[src/rtl/sensor_monitor_pkg.sv]
// Shared types and constants for the irrigation sensor fault supervisor.
package sensor_monitor_pkg;

  typedef enum logic [1:0] {
    OK      = 2'd0,
    ACTIVE  = 2'd1,
    LATCHED = 2'd2
  } state_t;

  localparam int unsigned SN          = 0;
  localparam int unsigned SR          = 1;
  localparam int unsigned SP          = 2;
  localparam int unsigned NUM_SENSORS = 3;

  localparam logic [NUM_SENSORS-1:0] SENSOR_RESET_LEVEL = 3'b111;

endpackage

[src/rtl/debouncer.sv]
// Two-flop synchroniser plus consecutive-sample debounce filter for one switch.
module debouncer #(
  parameter int unsigned DEBOUNCE_CYCLES = 16
) (
  input  logic clk,
  input  logic rst_n,
  input  logic raw,
  output logic stable
);

  localparam int unsigned CW = (DEBOUNCE_CYCLES > 2) ? $clog2(DEBOUNCE_CYCLES) : 1;
  localparam logic [CW-1:0] CNT_LAST = CW'(DEBOUNCE_CYCLES - 1);

  logic          sync1;
  logic          sync2;
  logic [CW-1:0] cnt;

  always_ff @(posedge clk) begin
    if (!rst_n) begin
      sync1  <= 1'b1;
      sync2  <= 1'b1;
      stable <= 1'b1;
      cnt    <= '0;
    end else begin
      sync1 <= raw;
      sync2 <= sync1;
      // Accept the new level only on the Nth consecutive differing sample.
      if (sync2 != stable) begin
        if (cnt == CNT_LAST) begin
          stable <= sync2;
          cnt    <= '0;
        end else begin
          cnt <= cnt + 1'b1;
        end
      end else begin
        cnt <= '0;
      end
    end
  end

endmodule

[src/rtl/sensor_monitor.sv]
// Sensor fault supervisor: debounced switches, latched fault FSM, sticky mask, blinking alarm.
module sensor_monitor
  import sensor_monitor_pkg::*;
#(
  parameter int unsigned DEBOUNCE_CYCLES = 16,
  parameter int unsigned BLINK_HALF      = 25_000_000
) (
  input  logic       clk,
  input  logic       rst_n,
  input  logic [2:0] chaves_sensores,
  input  logic       ack,
  output logic [2:0] sensores_ok,
  output logic       erro,
  output logic       led_alarme,
  output logic [2:0] fault_mask
);

  localparam int unsigned BW = (BLINK_HALF > 1) ? $clog2(BLINK_HALF) : 1;
  localparam logic [BW-1:0] BLINK_LAST = BW'(BLINK_HALF - 1);

  state_t        state;
  state_t        state_next;
  logic          any_low;
  logic          ack_sync1;
  logic          ack_sync2;
  logic          ack_prev;
  logic          ack_edge;
  logic [BW-1:0] blink_cnt;

  for (genvar i = 0; i < NUM_SENSORS; i++) begin : g_db
    debouncer #(
      .DEBOUNCE_CYCLES(DEBOUNCE_CYCLES)
    ) u_debouncer (
      .clk   (clk),
      .rst_n (rst_n),
      .raw   (chaves_sensores[i]),
      .stable(sensores_ok[i])
    );
  end

  assign any_low = ~&sensores_ok;
  assign erro    = (state != OK);

  // The acknowledge edge is registered so the FSM acts on it one edge later.
  always_ff @(posedge clk) begin
    if (!rst_n) begin
      ack_sync1 <= 1'b0;
      ack_sync2 <= 1'b0;
      ack_prev  <= 1'b0;
      ack_edge  <= 1'b0;
    end else begin
      ack_sync1 <= ack;
      ack_sync2 <= ack_sync1;
      ack_prev  <= ack_sync2;
      ack_edge  <= ack_sync2 & ~ack_prev;
    end
  end

  always_comb begin
    state_next = state;
    unique case (state)
      OK:      if (any_low) state_next = ACTIVE;
      ACTIVE:  if (!any_low) state_next = LATCHED;
      LATCHED: begin
        if (any_low)       state_next = ACTIVE;
        else if (ack_edge) state_next = OK;
      end
      default: state_next = OK;
    endcase
  end

  always_ff @(posedge clk) begin
    if (!rst_n) begin
      state      <= OK;
      fault_mask <= '0;
      led_alarme <= 1'b0;
      blink_cnt  <= '0;
    end else begin
      state <= state_next;

      if (state_next == OK) fault_mask <= '0;
      else                  fault_mask <= fault_mask | ~sensores_ok;

      unique case (state_next)
        OK: begin
          led_alarme <= 1'b0;
          blink_cnt  <= '0;
        end
        ACTIVE: begin
          led_alarme <= 1'b1;
          blink_cnt  <= '0;
        end
        LATCHED: begin
          // Blink phase restarts lit on every fresh entry to LATCHED.
          if (state != LATCHED) begin
            led_alarme <= 1'b1;
            blink_cnt  <= '0;
          end else if (blink_cnt == BLINK_LAST) begin
            led_alarme <= ~led_alarme;
            blink_cnt  <= '0;
          end else begin
            blink_cnt <= blink_cnt + 1'b1;
          end
        end
        default: begin
          led_alarme <= 1'b0;
          blink_cnt  <= '0;
        end
      endcase
    end
  end

endmodule

[config.mk]
export PLATFORM = ihp-sg13g2
export DESIGN_NAME = sensor_monitor
export DESIGN_NICKNAME = d
export VERILOG_FILES = /design/src/rtl/sensor_monitor_pkg.sv /design/src/rtl/debouncer.sv /design/src/rtl/sensor_monitor.sv
export SDC_FILE = /design/constraint.sdc
export NUM_CORES = 1
export LEC_CHECK = 0
export BUFFER_PORTS_ARGS = -buffer_cell sg13g2_buf_2
export CORE_MARGIN = 20
export CORE_UTILIZATION = 45
export DETAILED_ROUTE_END_ITERATION = 8
export PLACE_DENSITY = 0.65
export SYNTH_ARGS = -nofsm -noshare
export SYNTH_HDL_FRONTEND = slang
export SYNTH_SLANG_ARGS = --single-unit
[constraint.sdc]
create_clock -name clk -period 2.2 [get_ports clk]
set_clock_uncertainty 0.2 [all_clocks]
set_input_delay 0.11 -clock clk [delete_from_list [all_inputs] [get_ports clk]]
set_output_delay 0.11 -clock clk [all_outputs]
set_load 0.005 [all_outputs]
[ihp-sg13g2_excerpts/config.mk]
# From ihp-sg13g2/config.mk (excerpt)
# A value set with ?= is a default, which the design's own settings replace.
export DONT_USE_CELLS += \
sg13g2_lgcp_1 \
sg13g2_sighold \
sg13g2_slgcp_1 \
sg13g2_dfrbp_2
export MIN_ROUTING_LAYER    ?= Metal2
export MAX_ROUTING_LAYER    ?= Metal5
[ihp-sg13g2_excerpts/tech.lef]
# From ihp-sg13g2/lef/sg13g2_tech.lef (excerpt)
LAYER Metal1
  TYPE ROUTING ;
  DIRECTION HORIZONTAL ;
  PITCH 0.42 ;
  WIDTH 0.16 ;
END Metal1
LAYER Metal2
  TYPE ROUTING ;
  DIRECTION VERTICAL ;
  PITCH 0.48 ;
  WIDTH 0.20 ;
END Metal2
LAYER Metal3
  TYPE ROUTING ;
  DIRECTION HORIZONTAL ;
  PITCH 0.42 ;
  WIDTH 0.20 ;
END Metal3
LAYER Metal4
  TYPE ROUTING ;
  DIRECTION VERTICAL ;
  PITCH 0.48 ;
  WIDTH 0.20 ;
END Metal4
LAYER Metal5
  TYPE ROUTING ;
  DIRECTION HORIZONTAL ;
  PITCH 0.42 ;
  WIDTH 0.20 ;
END Metal5
# From ihp-sg13g2/lef/sg13g2_stdcell.lef (excerpt)
SITE CoreSite
  CLASS CORE ;
  SIZE 0.48 BY 3.78 ;
END CoreSite
[ihp-sg13g2_excerpts/setRC.tcl]
# From ihp-sg13g2/setRC.tcl (excerpt)
# kohm/um and pF/um, for estimates until the routed wires are extracted.
set_layer_rc -layer Metal2 -resistance 2.53519E-03 -capacitance 1.69121E-04
set_layer_rc -layer Metal3 -resistance 1.54329E-03 -capacitance 1.82832E-04
set_layer_rc -layer Metal4 -resistance 6.31424E-04 -capacitance 1.66454E-04
set_layer_rc -layer Metal5 -resistance 6.84051E-04 -capacitance 8.57431E-05
set_wire_rc -signal -resistance 2.07259E-03 -capacitance 1.73072E-04
set_wire_rc -clock -resistance 2.48603E-03 -capacitance 1.44812E-04
[ihp-sg13g2_excerpts/cells.lib]
/* Excerpt of the cell library that the flow read, with its values unchanged. It holds, for a
   selection of cell families, the type with the most total area after synthesis of run 1. It also
   covers part of the worst setup path after synthesis of run 1. Delay tables are given for some
   arcs of that path. Other cells, attributes and tables are omitted. */
/* ihp-sg13g2/lib/sg13g2_stdcell_typ_1p20V_25C.lib */
library (sg13g2_stdcell_typ_1p20V_25C) {
  delay_model : table_lookup;
  capacitive_load_unit (1,pf);
  leakage_power_unit : "1pW";
  time_unit : "1ns";
  voltage_unit : "1V";
  nom_temperature : 25;
  nom_voltage : 1.2;
  operating_conditions (sg13g2_stdcell_typ_1p20V_25C) {
    process : 1;
    temperature : 25;
    voltage : 1.2;
  }
  lu_table_template (TIMING_DELAY_7x7ds1) {
    variable_1 : input_net_transition;
    variable_2 : total_output_net_capacitance;
  }
  cell (sg13g2_buf_16) {
    area : 45.36;
    cell_leakage_power : 1385.39;
    pin (X) {
      direction : "output";
      function : "A";
      max_capacitance : 4.8;
    }
    pin (A) {
      direction : "input";
      capacitance : 0.0170499;
    }
  }
  cell (sg13g2_buf_8) {
    area : 23.5872;
    pin (X) {
      direction : "output";
      function : "A";
      max_capacitance : 2.4;
      timing () {
        related_pin : "A";
        timing_sense : positive_unate;
        timing_type : combinational;
        cell_rise (TIMING_DELAY_7x7ds1) {
          index_1 ("0.0186, 0.0966, 0.174, 0.3294, 0.6408, 1.263, 2.5074");
          index_2 ("0.001, 0.1872, 0.312, 0.5184, 0.864, 1.44, 2.4");
          values ( \
            "0.0558704, 0.128711, 0.172578, 0.244419, 0.365035, 0.565099, 0.898737", \
            "0.0936785, 0.167695, 0.211413, 0.283443, 0.403843, 0.604508, 0.938082", \
            "0.118276, 0.194256, 0.23788, 0.309986, 0.430223, 0.630608, 0.964049", \
            "0.153844, 0.234287, 0.277558, 0.348997, 0.468887, 0.668695, 1.00243", \
            "0.202884, 0.292883, 0.335451, 0.406911, 0.526009, 0.725633, 1.05896", \
            "0.269509, 0.377137, 0.419155, 0.489546, 0.608051, 0.806617, 1.13888", \
            "0.359444, 0.487487, 0.536873, 0.606497, 0.725066, 0.923544, 1.25452" \
          );
        }
      }
    }
    pin (A) {
      direction : "input";
      capacitance : 0.00856578;
    }
  }
  cell (sg13g2_dfrbpq_1) {
    area : 48.9888;
    cell_leakage_power : 510.516;
    pin (Q) {
      direction : "output";
      function : "IQ";
      max_capacitance : 0.3;
      timing () {
        related_pin : "CLK";
        timing_sense : non_unate;
        timing_type : rising_edge;
        cell_rise (TIMING_DELAY_7x7ds1) {
          index_1 ("0.0186, 0.0966, 0.174, 0.3294, 0.6408, 1.263, 2.5074");
          index_2 ("0.001, 0.0234, 0.039, 0.0648, 0.108, 0.18, 0.3");
          values ( \
            "0.156312, 0.221556, 0.264872, 0.336742, 0.456284, 0.655461, 0.98727", \
            "0.193883, 0.259702, 0.303134, 0.374646, 0.494267, 0.693571, 1.02603", \
            "0.219552, 0.28525, 0.328671, 0.400172, 0.519756, 0.718981, 1.05283", \
            "0.258003, 0.323679, 0.367198, 0.438686, 0.558207, 0.75734, 1.0894", \
            "0.313349, 0.378983, 0.422406, 0.494019, 0.613563, 0.812697, 1.14462", \
            "0.389671, 0.455303, 0.498808, 0.570266, 0.689911, 0.889149, 1.22102", \
            "0.492522, 0.55849, 0.601935, 0.673454, 0.793027, 0.992345, 1.32417" \
          );
        }
      }
    }
    pin (CLK) {
      direction : "input";
      capacitance : 0.00276968;
    }
    pin (D) {
      direction : "input";
      capacitance : 0.00141962;
    }
    pin (RESET_B) {
      direction : "input";
      capacitance : 0.00508666;
    }
    ff (IQ,IQN) {
      clear : "RESET_B'";
      clocked_on : "CLK";
      next_state : "D";
    }
  }
  cell (sg13g2_nand4_1) {
    area : 10.8864;
    cell_leakage_power : 91.5718;
    pin (Y) {
      direction : "output";
      function : "!(A*B*C*D)";
      max_capacitance : 0.3;
      timing () {
        related_pin : "A";
        timing_sense : negative_unate;
        timing_type : combinational;
        cell_fall (TIMING_DELAY_7x7ds1) {
          index_1 ("0.0186, 0.0966, 0.174, 0.3294, 0.6408, 1.263, 2.5074");
          index_2 ("0.001, 0.0234, 0.039, 0.0648, 0.108, 0.18, 0.3");
          values ( \
            "0.0571422, 0.23621, 0.358715, 0.560983, 0.899797, 1.46363, 2.40448", \
            "0.0832838, 0.269501, 0.392465, 0.595222, 0.934148, 1.49842, 2.43911", \
            "0.101703, 0.302745, 0.426483, 0.629321, 0.968394, 1.53301, 2.47339", \
            "0.128065, 0.362824, 0.492718, 0.69756, 1.03638, 1.60097, 2.54196", \
            "0.166688, 0.458366, 0.607765, 0.829731, 1.17673, 1.74079, 2.68016", \
            "0.222943, 0.598115, 0.783269, 1.04512, 1.43144, 2.02012, 2.9652", \
            "0.306275, 0.798252, 1.03454, 1.36326, 1.83016, 2.50546, 3.51282" \
          );
        }
      }
    }
    pin (A) {
      direction : "input";
      capacitance : 0.00287103;
    }
    pin (B) {
      direction : "input";
      capacitance : 0.00301034;
    }
    pin (C) {
      direction : "input";
      capacitance : 0.00302907;
    }
    pin (D) {
      direction : "input";
      capacitance : 0.00299934;
    }
  }
  cell (sg13g2_nor2_2) {
    area : 10.8864;
    cell_leakage_power : 165.861;
    pin (Y) {
      direction : "output";
      function : "!(A+B)";
      max_capacitance : 0.3;
    }
    pin (A) {
      direction : "input";
      capacitance : 0.00580332;
    }
    pin (B) {
      direction : "input";
      capacitance : 0.00560432;
    }
  }
  cell (sg13g2_xor2_1) {
    area : 14.5152;
    cell_leakage_power : 184.817;
    pin (X) {
      direction : "output";
      function : "(A^B)";
      max_capacitance : 0.3;
    }
    pin (A) {
      direction : "input";
      capacitance : 0.00574527;
    }
    pin (B) {
      direction : "input";
      capacitance : 0.00513561;
    }
  }
}
=== Yosys cells after proc, flatten, opt, wreduce, memory -nomap -nowiden ===
Index checks and enable logic that the tools add are counted.
W data, S select, Z words.

* Div/mod/pow operators: 0
* Add/subtract/negate cells: 4
* Magnitude comparators: 0
* $mul: 0
* Eq/ne operators: 13
* Reduce and logical (&&, ||, !) cells: 12
* Shifts and indexed selects: 0
* Muxes and demuxes: 8
* Bitwise logic cells: 10

{| class="wikitable"
|+ Operators by type and width
! cell !! number
|-
| $add A25 B1 Y25 const B || 1
|-
| $eq A25 B25 Y1 const B || 1
|-
| $add A4 B1 Y4 const B || 3
|-
| $eq A4 B4 Y1 const B || 3
|-
| $reduce_or A3 Y1 || 3
|-
| $mux W2 || 4
|-
| $not A1 Y1 || 7
|-
| $pmux W2 S3 || 1
|-
| $reduce_and A2 Y1 || 3
|-
| $eq A2 B1 Y1 const B || 2
|-
| $eq A2 B2 Y1 const B || 2
|-
| $logic_not A2 Y1 || 2
|-
| $reduce_or A4 Y1 || 1
|-
| $ne A1 B1 Y1 || 3
|-
| $ne A3 B3 Y1 const B || 1
|-
| $not A3 Y3 || 1
|-
| $or A3 B3 Y3 || 1
|-
| $reduce_and A3 Y1 || 1
|-
| $mux W1 || 2
|-
| $ne A2 B2 Y1 const B || 1
|-
| $pmux W1 S2 || 1
|-
| $reduce_bool A2 Y1 || 1
|-
| $reduce_or A2 Y1 || 1
|-
| $and A1 B1 Y1 || 1
|}

* RAM bits: 0
* Memories: 0
* Latch bits: 0
* Bits in read-only memories: 0
* Bits in registers: 56
* Logic and storage cells: 67

=== Longest topological paths before layout ===
Gate-level depths: netlist of run 1.

* Depth in word-level cells: 6
* Gate-level depth with buffers: 8
* Gate-level depth less buffers: 5

=== Modules after synthesis ===
From an unflattened synthesis of run 1, not the netlist that was laid out.

* Cells, all modules: 241
* Area total of the unflattened synthesis: 4612.2 um2

{| class="wikitable"
|+ Modules (own cells, without submodules)
! module !! times used !! sequential area each (um2) !! cells an instance !! area each (um2)
|-
| sensor_monitor || 1 || 1714.6 || 166 || 3066.3
|-
| debouncer || 3 || 342.9 || 25 || 515.3
|}

=== Least setup slack after synthesis of run 1 ===
Ideal clock, no wire load.

* Path type: reg-to-reg
* From: register blink_cnt[0]
* To: register blink_cnt[11]
* Clock period less this slack: 1.312 ns
* Path buffers: 3
* Arrival: 0.992 ns
* Path slack: 0.888 ns
* Data required time: 1.880 ns
* Cell stages (with the launch flop): 9
* Path through: dfrbpq_1 nand4_1 buf_4 nor2_2 nand4_1 nand3_1 buf_8 buf_16 nor2_2

* Longest elaborated chain between the ends: 2
* Elaborated cells on any way between the ends: 3
* Classes of those cells: add/sub (1); eq/ne (1); reduce/logical (1)

{| class="wikitable"
|+ Ends and longest elaborated chain
! what !! line !! source
|-
| start: declaration || sensor_monitor.sv:28 || <nowiki>logic [BW-1:0] blink_cnt;</nowiki>
|-
| start signal: assignment || sensor_monitor.sv:102 || <nowiki>blink_cnt <= blink_cnt + 1'b1;</nowiki>
|-
| branches (longest 2 deep; another with $add A25 B1 Y25) || -- ||
|}

Parallel ways; which one is timed is not known.
A chain may end at the register's enable or synchronous reset.

=== Worst setup path after layout of run 1 ===
* From: register blink_cnt[11]
* To: register blink_cnt[1]

* Longest elaborated chain between the ends: 2

{| class="wikitable"
|+ Ends and longest elaborated chain
! what !! line !! source
|-
| $eq A25 B25 Y1 || sensor_monitor.sv:98 || <nowiki>end else if (blink_cnt == BLINK_LAST) begin</nowiki>
|-
| $reduce_or A4 Y1 (no source line) || -- ||
|}

No other way between the ends.

=== Use of the excerpt's cells after synthesis of run 1 ===
{| class="wikitable"
|+ Instances and area
! library cell !! number !! area (um2)
|-
| dfrbpq_1 || 56 || 2743.4
|-
| xor2_1 || 27 || 391.9
|-
| nor2_2 || 22 || 239.5
|-
| nand4_1 || 12 || 130.6
|-
| buf_16 || 2 || 90.7
|-
| buf_8 || 1 || 23.6
|-
| other types (20) || 118 || 1063.2
|-
| total || 238 || 4683.0
|}

=== Cell delays on the worst setup path before layout of run 1 ===
Ideal clock, no wire load.

* Path type: reg-to-reg
* Launch clock arrival: 0.0000 ns

{| class="wikitable"
|+ Arc by arc
! library cell !! arc !! edge in and out !! input transition (ns) !! load capacitance (pF) !! arc delay (ns) !! output arrival (ns)
|-
| dfrbpq_1 || CLK->Q || rise->rise || 0.0000 || 0.0202 || 0.2030 || 0.2030
|-
| nand4_1 || A->Y || rise->fall || 0.0907 || 0.0036 || 0.1024 || 0.3054
|-
| buf_4 || A->X || fall->fall || 0.0871 || 0.0257 || 0.1127 || 0.4181
|-
| nor2_2 || A->Y || fall->rise || 0.0364 || 0.0230 || 0.1120 || 0.5301
|-
| nand4_1 || A->Y || rise->fall || 0.1156 || 0.0087 || 0.1528 || 0.6829
|-
| nand3_1 || C->Y || fall->rise || 0.1416 || 0.0087 || 0.1023 || 0.7852
|-
| buf_8 || A->X || rise->rise || 0.0770 || 0.0467 || 0.1023 || 0.8875
|-
| buf_16 || A->X || rise->rise || 0.0388 || 0.0576 || 0.0770 || 0.9645
|-
| nor2_2 || A->Y || rise->fall || 0.0291 || 0.0014 || 0.0276 || 0.9921
|}

* Arrival: 0.9921 ns
* Data required time: 1.8800 ns
* Path slack: 0.8879 ns

==> results of run 1 <==
-- how the worst max path moves through the flow --
stage                                     from       endpoint
detailed placement               blink_cnt[11]   blink_cnt[1]
global placement                 blink_cnt[11]  blink_cnt[19]
floorplan                         blink_cnt[0]  blink_cnt[11]
finish                           blink_cnt[11]   blink_cnt[1]
CTS                              blink_cnt[11]   blink_cnt[1]
global route        g_db[2].u_debouncer.stable   blink_cnt[1]
-- per-layer routing --
layer | part of all wire | up-vias | global-route usage
Metal1 | - | 931 | -
Metal2 | 0.56 | 662 | 0.105
Metal3 | 0.43 | 6 | 0.0651
Metal4 | 0.0088 | 0 | 0
Metal5 | 0 | - | 0
-- worst max-delay path, stage by stage (launching register included) --
cell and delay, ps:
dfrbpq_1 230, nand4_1 200, nor4_2 150, nand4_1 210
nand3_1 230, buf_1 240, nor2_1 80
-- kinds of logic after synthesis --
family	share of synthesized area
other	0.00155
AND/OR/NAND/NOR	0.236
AO/OA/AOI/OAI	0.0225
flip-flops	0.586
buffers and inverters	0.0422
XOR/XNOR	0.112
-- where the power goes --
group | switching [mW] | internal, mW
Sequential | 0.00260 | 1.36
Combinational | 0.0174 | 0.0121
Clock | 0.201 | 0.151
-- flip-flops by register name, indices dropped and copies added (netlist names) --
signal                   cells
ack_prev                     1
g_db.u_debouncer.stable      3
g_db.u_debouncer.sync2       3
g_db.u_debouncer.cnt        12
ack_sync2                    1
fault_mask                   3
led_alarme                   1
ack_sync1                    1
state                        2
blink_cnt                   25
g_db.u_debouncer.sync1       3
ack_edge                     1
-- stage by stage --
step	setup slack, ps	utilization	area (µm²)	cells
floorplan	888	-	5080	293
finish	518	0.529	5290	317
detailed placement	499	0.508	5080	303
CTS	478	0.529	5290	317
global route	315	0.529	5290	317
global placement	527	0.508	5080	303
-- Yosys cell counts (all sizes together) (2+ instances only) --
library cell	number	share of area
xnor2	9	0.028
and3	2	0.0054
inv	6	0.0070
nor2b	6	0.012
nor4	2	0.0070
buf	9	0.035
nand2	13	0.020
dfrbpq	56	0.59
and4	2	0.0062
nand2b	8	0.015
xor2	27	0.084
nor2	46	0.088
nor3	6	0.012
nand3	14	0.027
nand4	12	0.028
a21oi	5	0.0097
and2	7	0.014
o21ai	5	0.0097
-- what timing repair did --
item	CTS	global route
endpoints found under the setup margin	0	0
hold endpoints to repair	16	0
hold buffers	5	0
-- cell type report --
cell class | instances | area (µm²) | area share
inverter | 6 | 32.7 | 0.00617
multi-input combinational | 166 | 1730 | 0.328
tie | 56 | 406 | 0.0768
sequential | 56 | 2740 | 0.519
clock buffer | 9 | 131 | 0.0247
timing repair buffer | 24 | 243 | 0.0460
==> results by group, run 1 <==
Hold path
  – Hold Path Class: register to register
  – Worst Hold End: ack_edge
  – Worst Hold Path Cells: 1
  – Worst Hold Launch: ack_prev

GRT
  – Largest net degree at the start of global routing: 9
  – Vias in the first global route: 1687
  – Antenna violations before repair: 0
  – Gr usage total: 0.0414
  – First-pass GRT wire length: between 9000 and 10000 µm
  – Total gr overflow: 0

Floorplanning
  – # IOs: 14
  – Core Rows: 26
  – Die width: roughly 140 µm
  – Tap cells: 0
  – Core Region: approximately 10000 µm²
  – Die area: a little over 20000 µm²
  – Chip Height: roughly 140 µm
  – Initial cell density of the core: 0.468

STA
  – Final setup fails: 0
  – Max-fanout violation count: 0
  – Measured slew at the worst slew-check pin: between 300 and 400 ps
  – Final period utilization: 0.764
  – Hold Fails Final Rpt: 0
  – Setup_tns: 0 ps
  – Slew HR: 0.857
  – Max Fclk: slightly below 600 MHz
  – Hold WS: 29.6 ps
  – RSZ-0062 raised after global routing: no
  – Min Tclk post-route: 1680 ps
  – Max Slew Vio Count: 0

Worst setup path
  – CP Capture Type: register
  – Reg2reg start: blink_cnt[11]
  – Worst reg-to-reg setup slack: 520 ps
  – Worst Path Required: approximately 2100 ps
  – Reg2Reg Depth: 6
  – Maximum fanout along the worst path: 8
  – CP Class: register to register
  – Arrival time at the worst endpoint: ~1600 ps
  – Reg-to-reg endpoint: blink_cnt[1]
  – Crit start category: register

Drt
  – Drt wl/cell: about 17 µm
  – Routed via count: between 1500 and 2000
  – Metal4 wire len: about 48 µm
  – Drt first pass iters: 4
  – DRT Wirelength: roughly 5500 µm
  – DRT iter0 DRCs: between 70 and 80
  – Routed wl Metal3: 2370 µm
  – Via density: 5.04
  – Residual DRC: 0
  – Wl on Metal2: between 3000 and 4000 µm
  – Remaining antenna violation count: 0

Logic synthesis
  – Post-synthesis sequential area ratio: 0.586
  – Number of synthesized register bits: 56
  – Avg Cell Area, Syn: 19.7 µm²
  – Yosys warning count: 1
  – Top FF cell, synth: dfrbpq_1
  – Yosys cell types: 26
  – Synth Instances: roughly 240
  – Area of the mapped netlist: roughly 4700 µm²

Power and ir drop
  – Pwr Total: roughly 1.7 mW
  – VDD IR max: around 0.0031 V
  – Leakage: between 300 and 400 nW
  – Pwr per Cell Area: roughly 330 nW/µm²

Clock network
  – Depth of the CTS H-tree: 3
  – Worst-path clk slew: roughly 50 ps
  – Max Root-Sink Buffers: 2
  – CTS tree: done
  – CTS root buf: buf_4
  – CTS resizes: 0
  – Clock Latency Late Sink: ~230 ps
  – Clock Sinks: 56
  – Num CTS Buffers: 9
  – # Post-CTS Setup Buffers: 0

Layout
  – Most frequent cells in the layout: dfrbpq_1, tiehi, xor2_1, nor2_1, nor2_2
  – Final net count: between 300 and 400
  – Fraction of layout cells with a size suffix above 1: 0.142
  – Layout area overhead: 13.0%
  – Fillers: 552
  – N_diodes: 0

Placement
  – Number of buffers added on ports: 13
  – Post-DP HPWL: between 4000 and 5000 µm
  – GPL Wtd Cong: ~0.47

Outcome
  – Status: finished, final reports clean

Run
  – Max Cap Violations: 0
(Power assumes the default switching activity.)
==> run 2, diff against run 1 <==
Settings changed: PLACE_DENSITY 0.65 to 0.67.
Clock period 2.2 ns to 1.5 ns, I/O delays scaled along.
==> results by group, run 2 (synthesis gave the netlist of run 1 again) <==
Power and ir drop
  – Leakage: 308 nW
  – Pwr per Cell Area: roughly 470 nW/µm²
  – Combinational share of power: 0.017
  – Switching Fraction: 0.124
  – Clk pwr share: 0.199
  – Pwr Total: between 2 and 3 mW
  – Switching pwr: approximately 320 µW
  – VDD IR max: roughly 0.0035 V
  – P_int: ~2.2 mW
  – Seq pwr share: 0.784

Layout
  – Finished Cell Area: about 5400 µm²
  – Final Non-Filler Cells: 329
  – Fraction of layout cells with a size suffix above 1: 0.149
  – Fillers: approximately 560
  – Regs by FF count: blink_cnt: 25 flops, g_db.u_debouncer.cnt: 12 flops
  – Max reg flops: 25
  – Most frequent cells in the layout: dfrbpq_1, tiehi, xor2_1, nor2_1, nor2_2
  – Most flop-heavy register: blink_cnt
  – Layout area overhead: 15.1%
  – Final net count: about 340
  – N_diodes: 0

Worst setup path
  – Crit start category: register
  – CP Capture Type: register
  – Reg-to-reg endpoint: blink_cnt[4]
  – Arrival time at the worst endpoint: 1310 ps
  – Maximum fanout along the worst path: 5
  – Reg2Reg Depth: 6
  – Reg2reg start: blink_cnt[13]
  – Worst reg-to-reg setup slack: ~110 ps
  – Worst Path Required: 1420 ps
  – CP Class: register to register

Clock network
  – Max Root-Sink Buffers: 2
  – Worst-path clk slew: roughly 50 ps
  – Clock Sinks: 56
  – Clock Latency Late Sink: 240 ps
  – Num CTS Buffers: 9
  – # Post-CTS Setup Buffers: 0
  – Depth of the CTS H-tree: 3
  – CTS tree: done
  – CTS root buf: buf_4

Floorplanning
  – # IOs: 14
  – Core Rows: 26
  – Die area: 20200 µm²
  – Core Region: between 10000 and 15000 µm²
  – Die width: 142 µm
  – Initial cell density of the core: 0.468
  – Tap cells: 0
  – Chip Height: about 140 µm

GRT
  – Total gr overflow: 0
  – Vias in the first global route: 1718
  – First-pass GRT wire length: 9600 µm
  – Gr usage total: 0.0427
  – Antenna violations before repair: 0
  – Largest net degree at the start of global routing: 9

STA
  – RSZ-0062 raised after global routing: yes
  – Measured slew at the worst slew-check pin: between 200 and 250 ps
  – Max Slew Vio Count: 0
  – Setup slack after layout: roughly 110 ps
  – Hold Fails Final Rpt: 0
  – Min Tclk post-route: 1390 ps
  – Final period utilization: 0.927
  – Slew HR: 0.910
  – Max Fclk: slightly above 700 MHz
  – Max-fanout violation count: 0
  – Final setup fails: 0

Drt
  – Routed via count: approximately 1600
  – Remaining antenna violation count: 0
  – DRT Wirelength: roughly 5700 µm
  – DRT iter0 DRCs: slightly below 80
  – Residual DRC: 0
  – Drt first pass iters: 4
  – Drt wl/cell: 17.2 µm
  – Via density: 4.87

Placement
  – Post-DP HPWL: around 4300 µm
  – DP Cell Count: between 300 and 400
  – Placed Area: just over 5000 µm²
  – Pre-CTS setup slack: between 100 and 150 ps
  – Number of buffers added on ports: 13
  – GPL Wtd Cong: ~0.48

Outcome
  – Status: finished, final reports clean

Hold path
  – Worst Hold End: ack_edge
  – Hold Path Class: register to register
  – Worst Hold Launch: ack_prev
  – Worst Hold Path Cells: 1

Run
  – Max Cap Violations: 0
==> run 2: cell types whose count changed in the layout (fill, tap and decap cells not counted) <==
cell,delta
nor3_2,+1
buf_2,+3
buf_1,+9
nor3_1,-1
==> run 2: cell type report <==
type,count,area (µm²),area share
sequential,56,2740,0.509
clock buffer,9,131,0.0242
inverter,6,32.7,0.00606
multi-input combinational,166,1740,0.323
tie,56,406,0.0754
timing repair buffer,36,336,0.0623
==> run 2: power groups by stage <==
stage / Combinational [mW] / Clock [mW] / Sequential [mW]
2_1_floorplan: 0.0266 / 0 / 2.03
3_3_place_gp: 0.0335 / 0 / 2.03
4_1_cts: 0.0417 / 0.538 / 2.00
3_5_place_dp: 0.0340 / 0 / 2.03
5_1_grt: 0.0501 / 0.583 / 2.00
6_report: 0.0434 / 0.508 / 2.00
==> run 2: metrics by stage <==
stage               hold slack [ps]  TNS, ps  utilization
floorplan                     -33.7        0            -
global placement               18.3        0        0.517
detailed placement             19.3        0        0.517
CTS                            27.1        0        0.538
global route                   40.8    -91.7        0.539
finish                         27.8        0        0.539
==> run 2: critical path: stages (launching register included) <==
cell      delay, ps
dfrbpq_1        220
nand4_1         200
nor4_2          150
nand4_1         160
nand3_1         120
buf_1           180
nor2_2           60
==> run 2: metal layers <==
metal / part of all wire / global-route usage / wire length, µm / vias to the layer above
Metal1: - / - / - / 954
Metal3: 0.41 / 0.0626 / 2320 / 20
Metal2: 0.58 / 0.115 / 3260 / 628
Metal4: 0.012 / 0 / 69 / 0
Metal5: 0 / 0 / 0 / -
==> run 2: how the worst max path moves through the flow <==
| stage | start | endpoint | slack (ps) |
|---|---|---|---|
| floorplan | blink_cnt[0] | blink_cnt[11] | 190 |
| CTS | blink_cnt[1] | blink_cnt[14] | 90 |
| finish | blink_cnt[13] | blink_cnt[4] | 110 |
| global route | blink_cnt[12] | blink_cnt[1] | -10 |
| global placement | blink_cnt[12] | blink_cnt[16] | 140 |
| detailed placement | blink_cnt[1] | blink_cnt[14] | 110 |
==> run 2: repair_timing <==
item                                    in CTS  in global routing
hold buffers                                 5                  0
hold endpoints to repair                    18                  0
resized for setup                            0                  1
endpoints found under the setup margin       0                 11
==> run 3, diff against run 2 <==
Settings changed: CORE_UTILIZATION 45 to 53, PLACE_DENSITY 0.67 to 0.77.
==> results by group, run 3 (synthesis gave the netlist of run 1 again) <==
GRT
  – Antenna violations before repair: 0
  – Metal2 GRT Util: 0.140
  – GR Metal3 Demand/Resource: 0.0735
  – Total gr overflow: 0
  – Vias in the first global route: roughly 1800
  – Gr usage total: 0.0512
  – Largest net degree at the start of global routing: 9
  – First-pass GRT wire length: about 10000 µm
  – GR Util Metal4: 0
  – Global route hottest layer: Metal2

Worst setup path
  – Worst Path Required: ~1400 ps
  – Worst reg-to-reg setup slack: 90 ps
  – CP Class: register to register
  – Crit start category: register
  – Maximum fanout along the worst path: 4
  – Arrival time at the worst endpoint: 1340 ps
  – CP Capture Type: register

Drt
  – Remaining antenna violation count: 0
  – Drt first pass iters: 4
  – Via density: roughly 4.9
  – Residual DRC: 0
  – Routed via count: roughly 1700
  – DRT Wirelength: 6070 µm
  – DRT iter0 DRCs: 44
  – Drt wl/cell: between 15 and 20 µm

Outcome
  – Status: finished, final reports clean

Placement
  – Number of buffers added on ports: 13
  – GPL Wtd Cong: ~0.48
  – Pre-CTS setup slack: -10.6 ps
  – Post-DP HPWL: roughly 4500 µm
  – DP Cell Count: roughly 320

STA
  – Measured slew at the worst slew-check pin: about 220 ps
  – Final period utilization: 0.942
  – Slew HR: 0.910
  – Max Slew Vio Count: 0
  – Setup slack after layout: about 90 ps
  – Max Fclk: 708 MHz
  – Hold Fails Final Rpt: 0
  – Min Tclk post-route: around 1400 ps
  – Final setup fails: 0
  – Max-fanout violation count: 0

Layout
  – Max reg flops: 25
  – Fraction of layout cells with a size suffix above 1: 0.156
  – Most frequent cells in the layout: dfrbpq_1, tiehi, xor2_1, nor2_1, nor2_2
  – Final net count: roughly 350
  – Layout area overhead: 17.9%
  – Most flop-heavy register: blink_cnt
  – Fillers: 409
  – Final Non-Filler Cells: 339
  – Regs by FF count: blink_cnt: 25 flops, g_db.u_debouncer.cnt: 12 flops
  – N_diodes: 0

Floorplanning
  – Initial cell density of the core: 0.551
  – Die width: ~130 µm
  – Core Region: around 8500 µm²
  – Die area: 18000 µm²
  – # IOs: 14
  – Tap cells: 0
  – Chip Height: ~130 µm
  – Core Rows: 24

Clock network
  – Worst-path clk slew: approximately 50 ps
  – Clock Sinks: 56
  – Depth of the CTS H-tree: 3
  – Max Root-Sink Buffers: 2
  – Num CTS Buffers: 9
  – Clock Latency Late Sink: ~230 ps
  – CTS root buf: buf_4
  – CTS tree: done

Power and ir drop
  – Pwr Total: between 2 and 3 mW
  – Leakage: about 210 nW
  – VDD IR max: between 0.003 and 0.004 V
  – Pwr per Cell Area: 466 nW/µm²

Hold path
  – Hold Path Class: register to register

Run
  – Max Cap Violations: 0
[run 3: cell types whose count changed in the layout (fill, tap and decap cells not counted), sizes merged]
| cell | change |
|---|---|
| buf | +6 |
| dlygate4sd3 | +4 |
[run 3: per-stage QoR]
stage / util / instance area [µm²] / setup TNS [ps] / hold WS [ps]
2_1_floorplan: - / 5080 / 0 / -33.7
3_3_place_gp: 0.611 / 5190 / 0 / 17.5
3_5_place_dp: 0.611 / 5190 / -42.6 / 30.4
4_1_cts: 0.645 / 5480 / 0 / 45.6
5_1_grt: 0.650 / 5520 / -298 / 43.3
6_report: 0.650 / 5520 / 0 / 37.0
[run 3: critical path, cell delays in order (launching register included)]
cell	delay (ps)
dfrbpq_1	200
nand4_1	210
buf_1	160
nor3_1	170
and4_1	210
xnor2_1	100
nor2_2	40
[run 3: final cells by class]
| type | instances | area, µm² | share of cell area |
|---|---|---|---|
| Inverter | 6 | 32.7 | 0.00592 |
| Sequential cell | 56 | 2740 | 0.497 |
| Tie cell | 56 | 406 | 0.0736 |
| Multi-Input combinational cell | 166 | 1750 | 0.316 |
| Clock buffer | 9 | 131 | 0.0237 |
| Timing Repair Buffer | 46 | 461 | 0.0835 |
[run 3: timing repair]
item | 4_1_cts | 5_1_grt
resized for setup | 0 | 3
endpoints found under the hold margin | 17 | 0
hold buffers | 9 | 0
pin swaps | 1 | 3
gates cloned | 0 | 0
setup buffers | 1 | 3
setup endpoints to repair | 22 | 24
[run 3: final timing paths]
check | cells after the start | endpoint | from
setup / recovery | 6 | blink_cnt[24] | blink_cnt[3]
hold reg to reg | 1 | ack_edge | ack_prev
hold / removal | 1 | ack_edge | ack_prev
setup reg to reg | 6 | blink_cnt[24] | blink_cnt[3]
[run 3: power by group]
| part | internal [mW] | switching [mW] | total [mW] |
|---|---|---|---|
| sequential | 2.00 | 0.00378 | 2.00 |
| combinational | 0.0232 | 0.0270 | 0.0503 |
| clock | 0.221 | 0.295 | 0.516 |
| total | 2.24 | 0.326 | 2.57 |
[run 3: per-layer routing]
metal   up-vias  part of all wire  wire length [µm]
Metal1      975                 -                 -
Metal2      668              0.59              3580
Metal3       10              0.40              2420
Metal4        2            0.0043                26
Metal5        -            0.0066                40
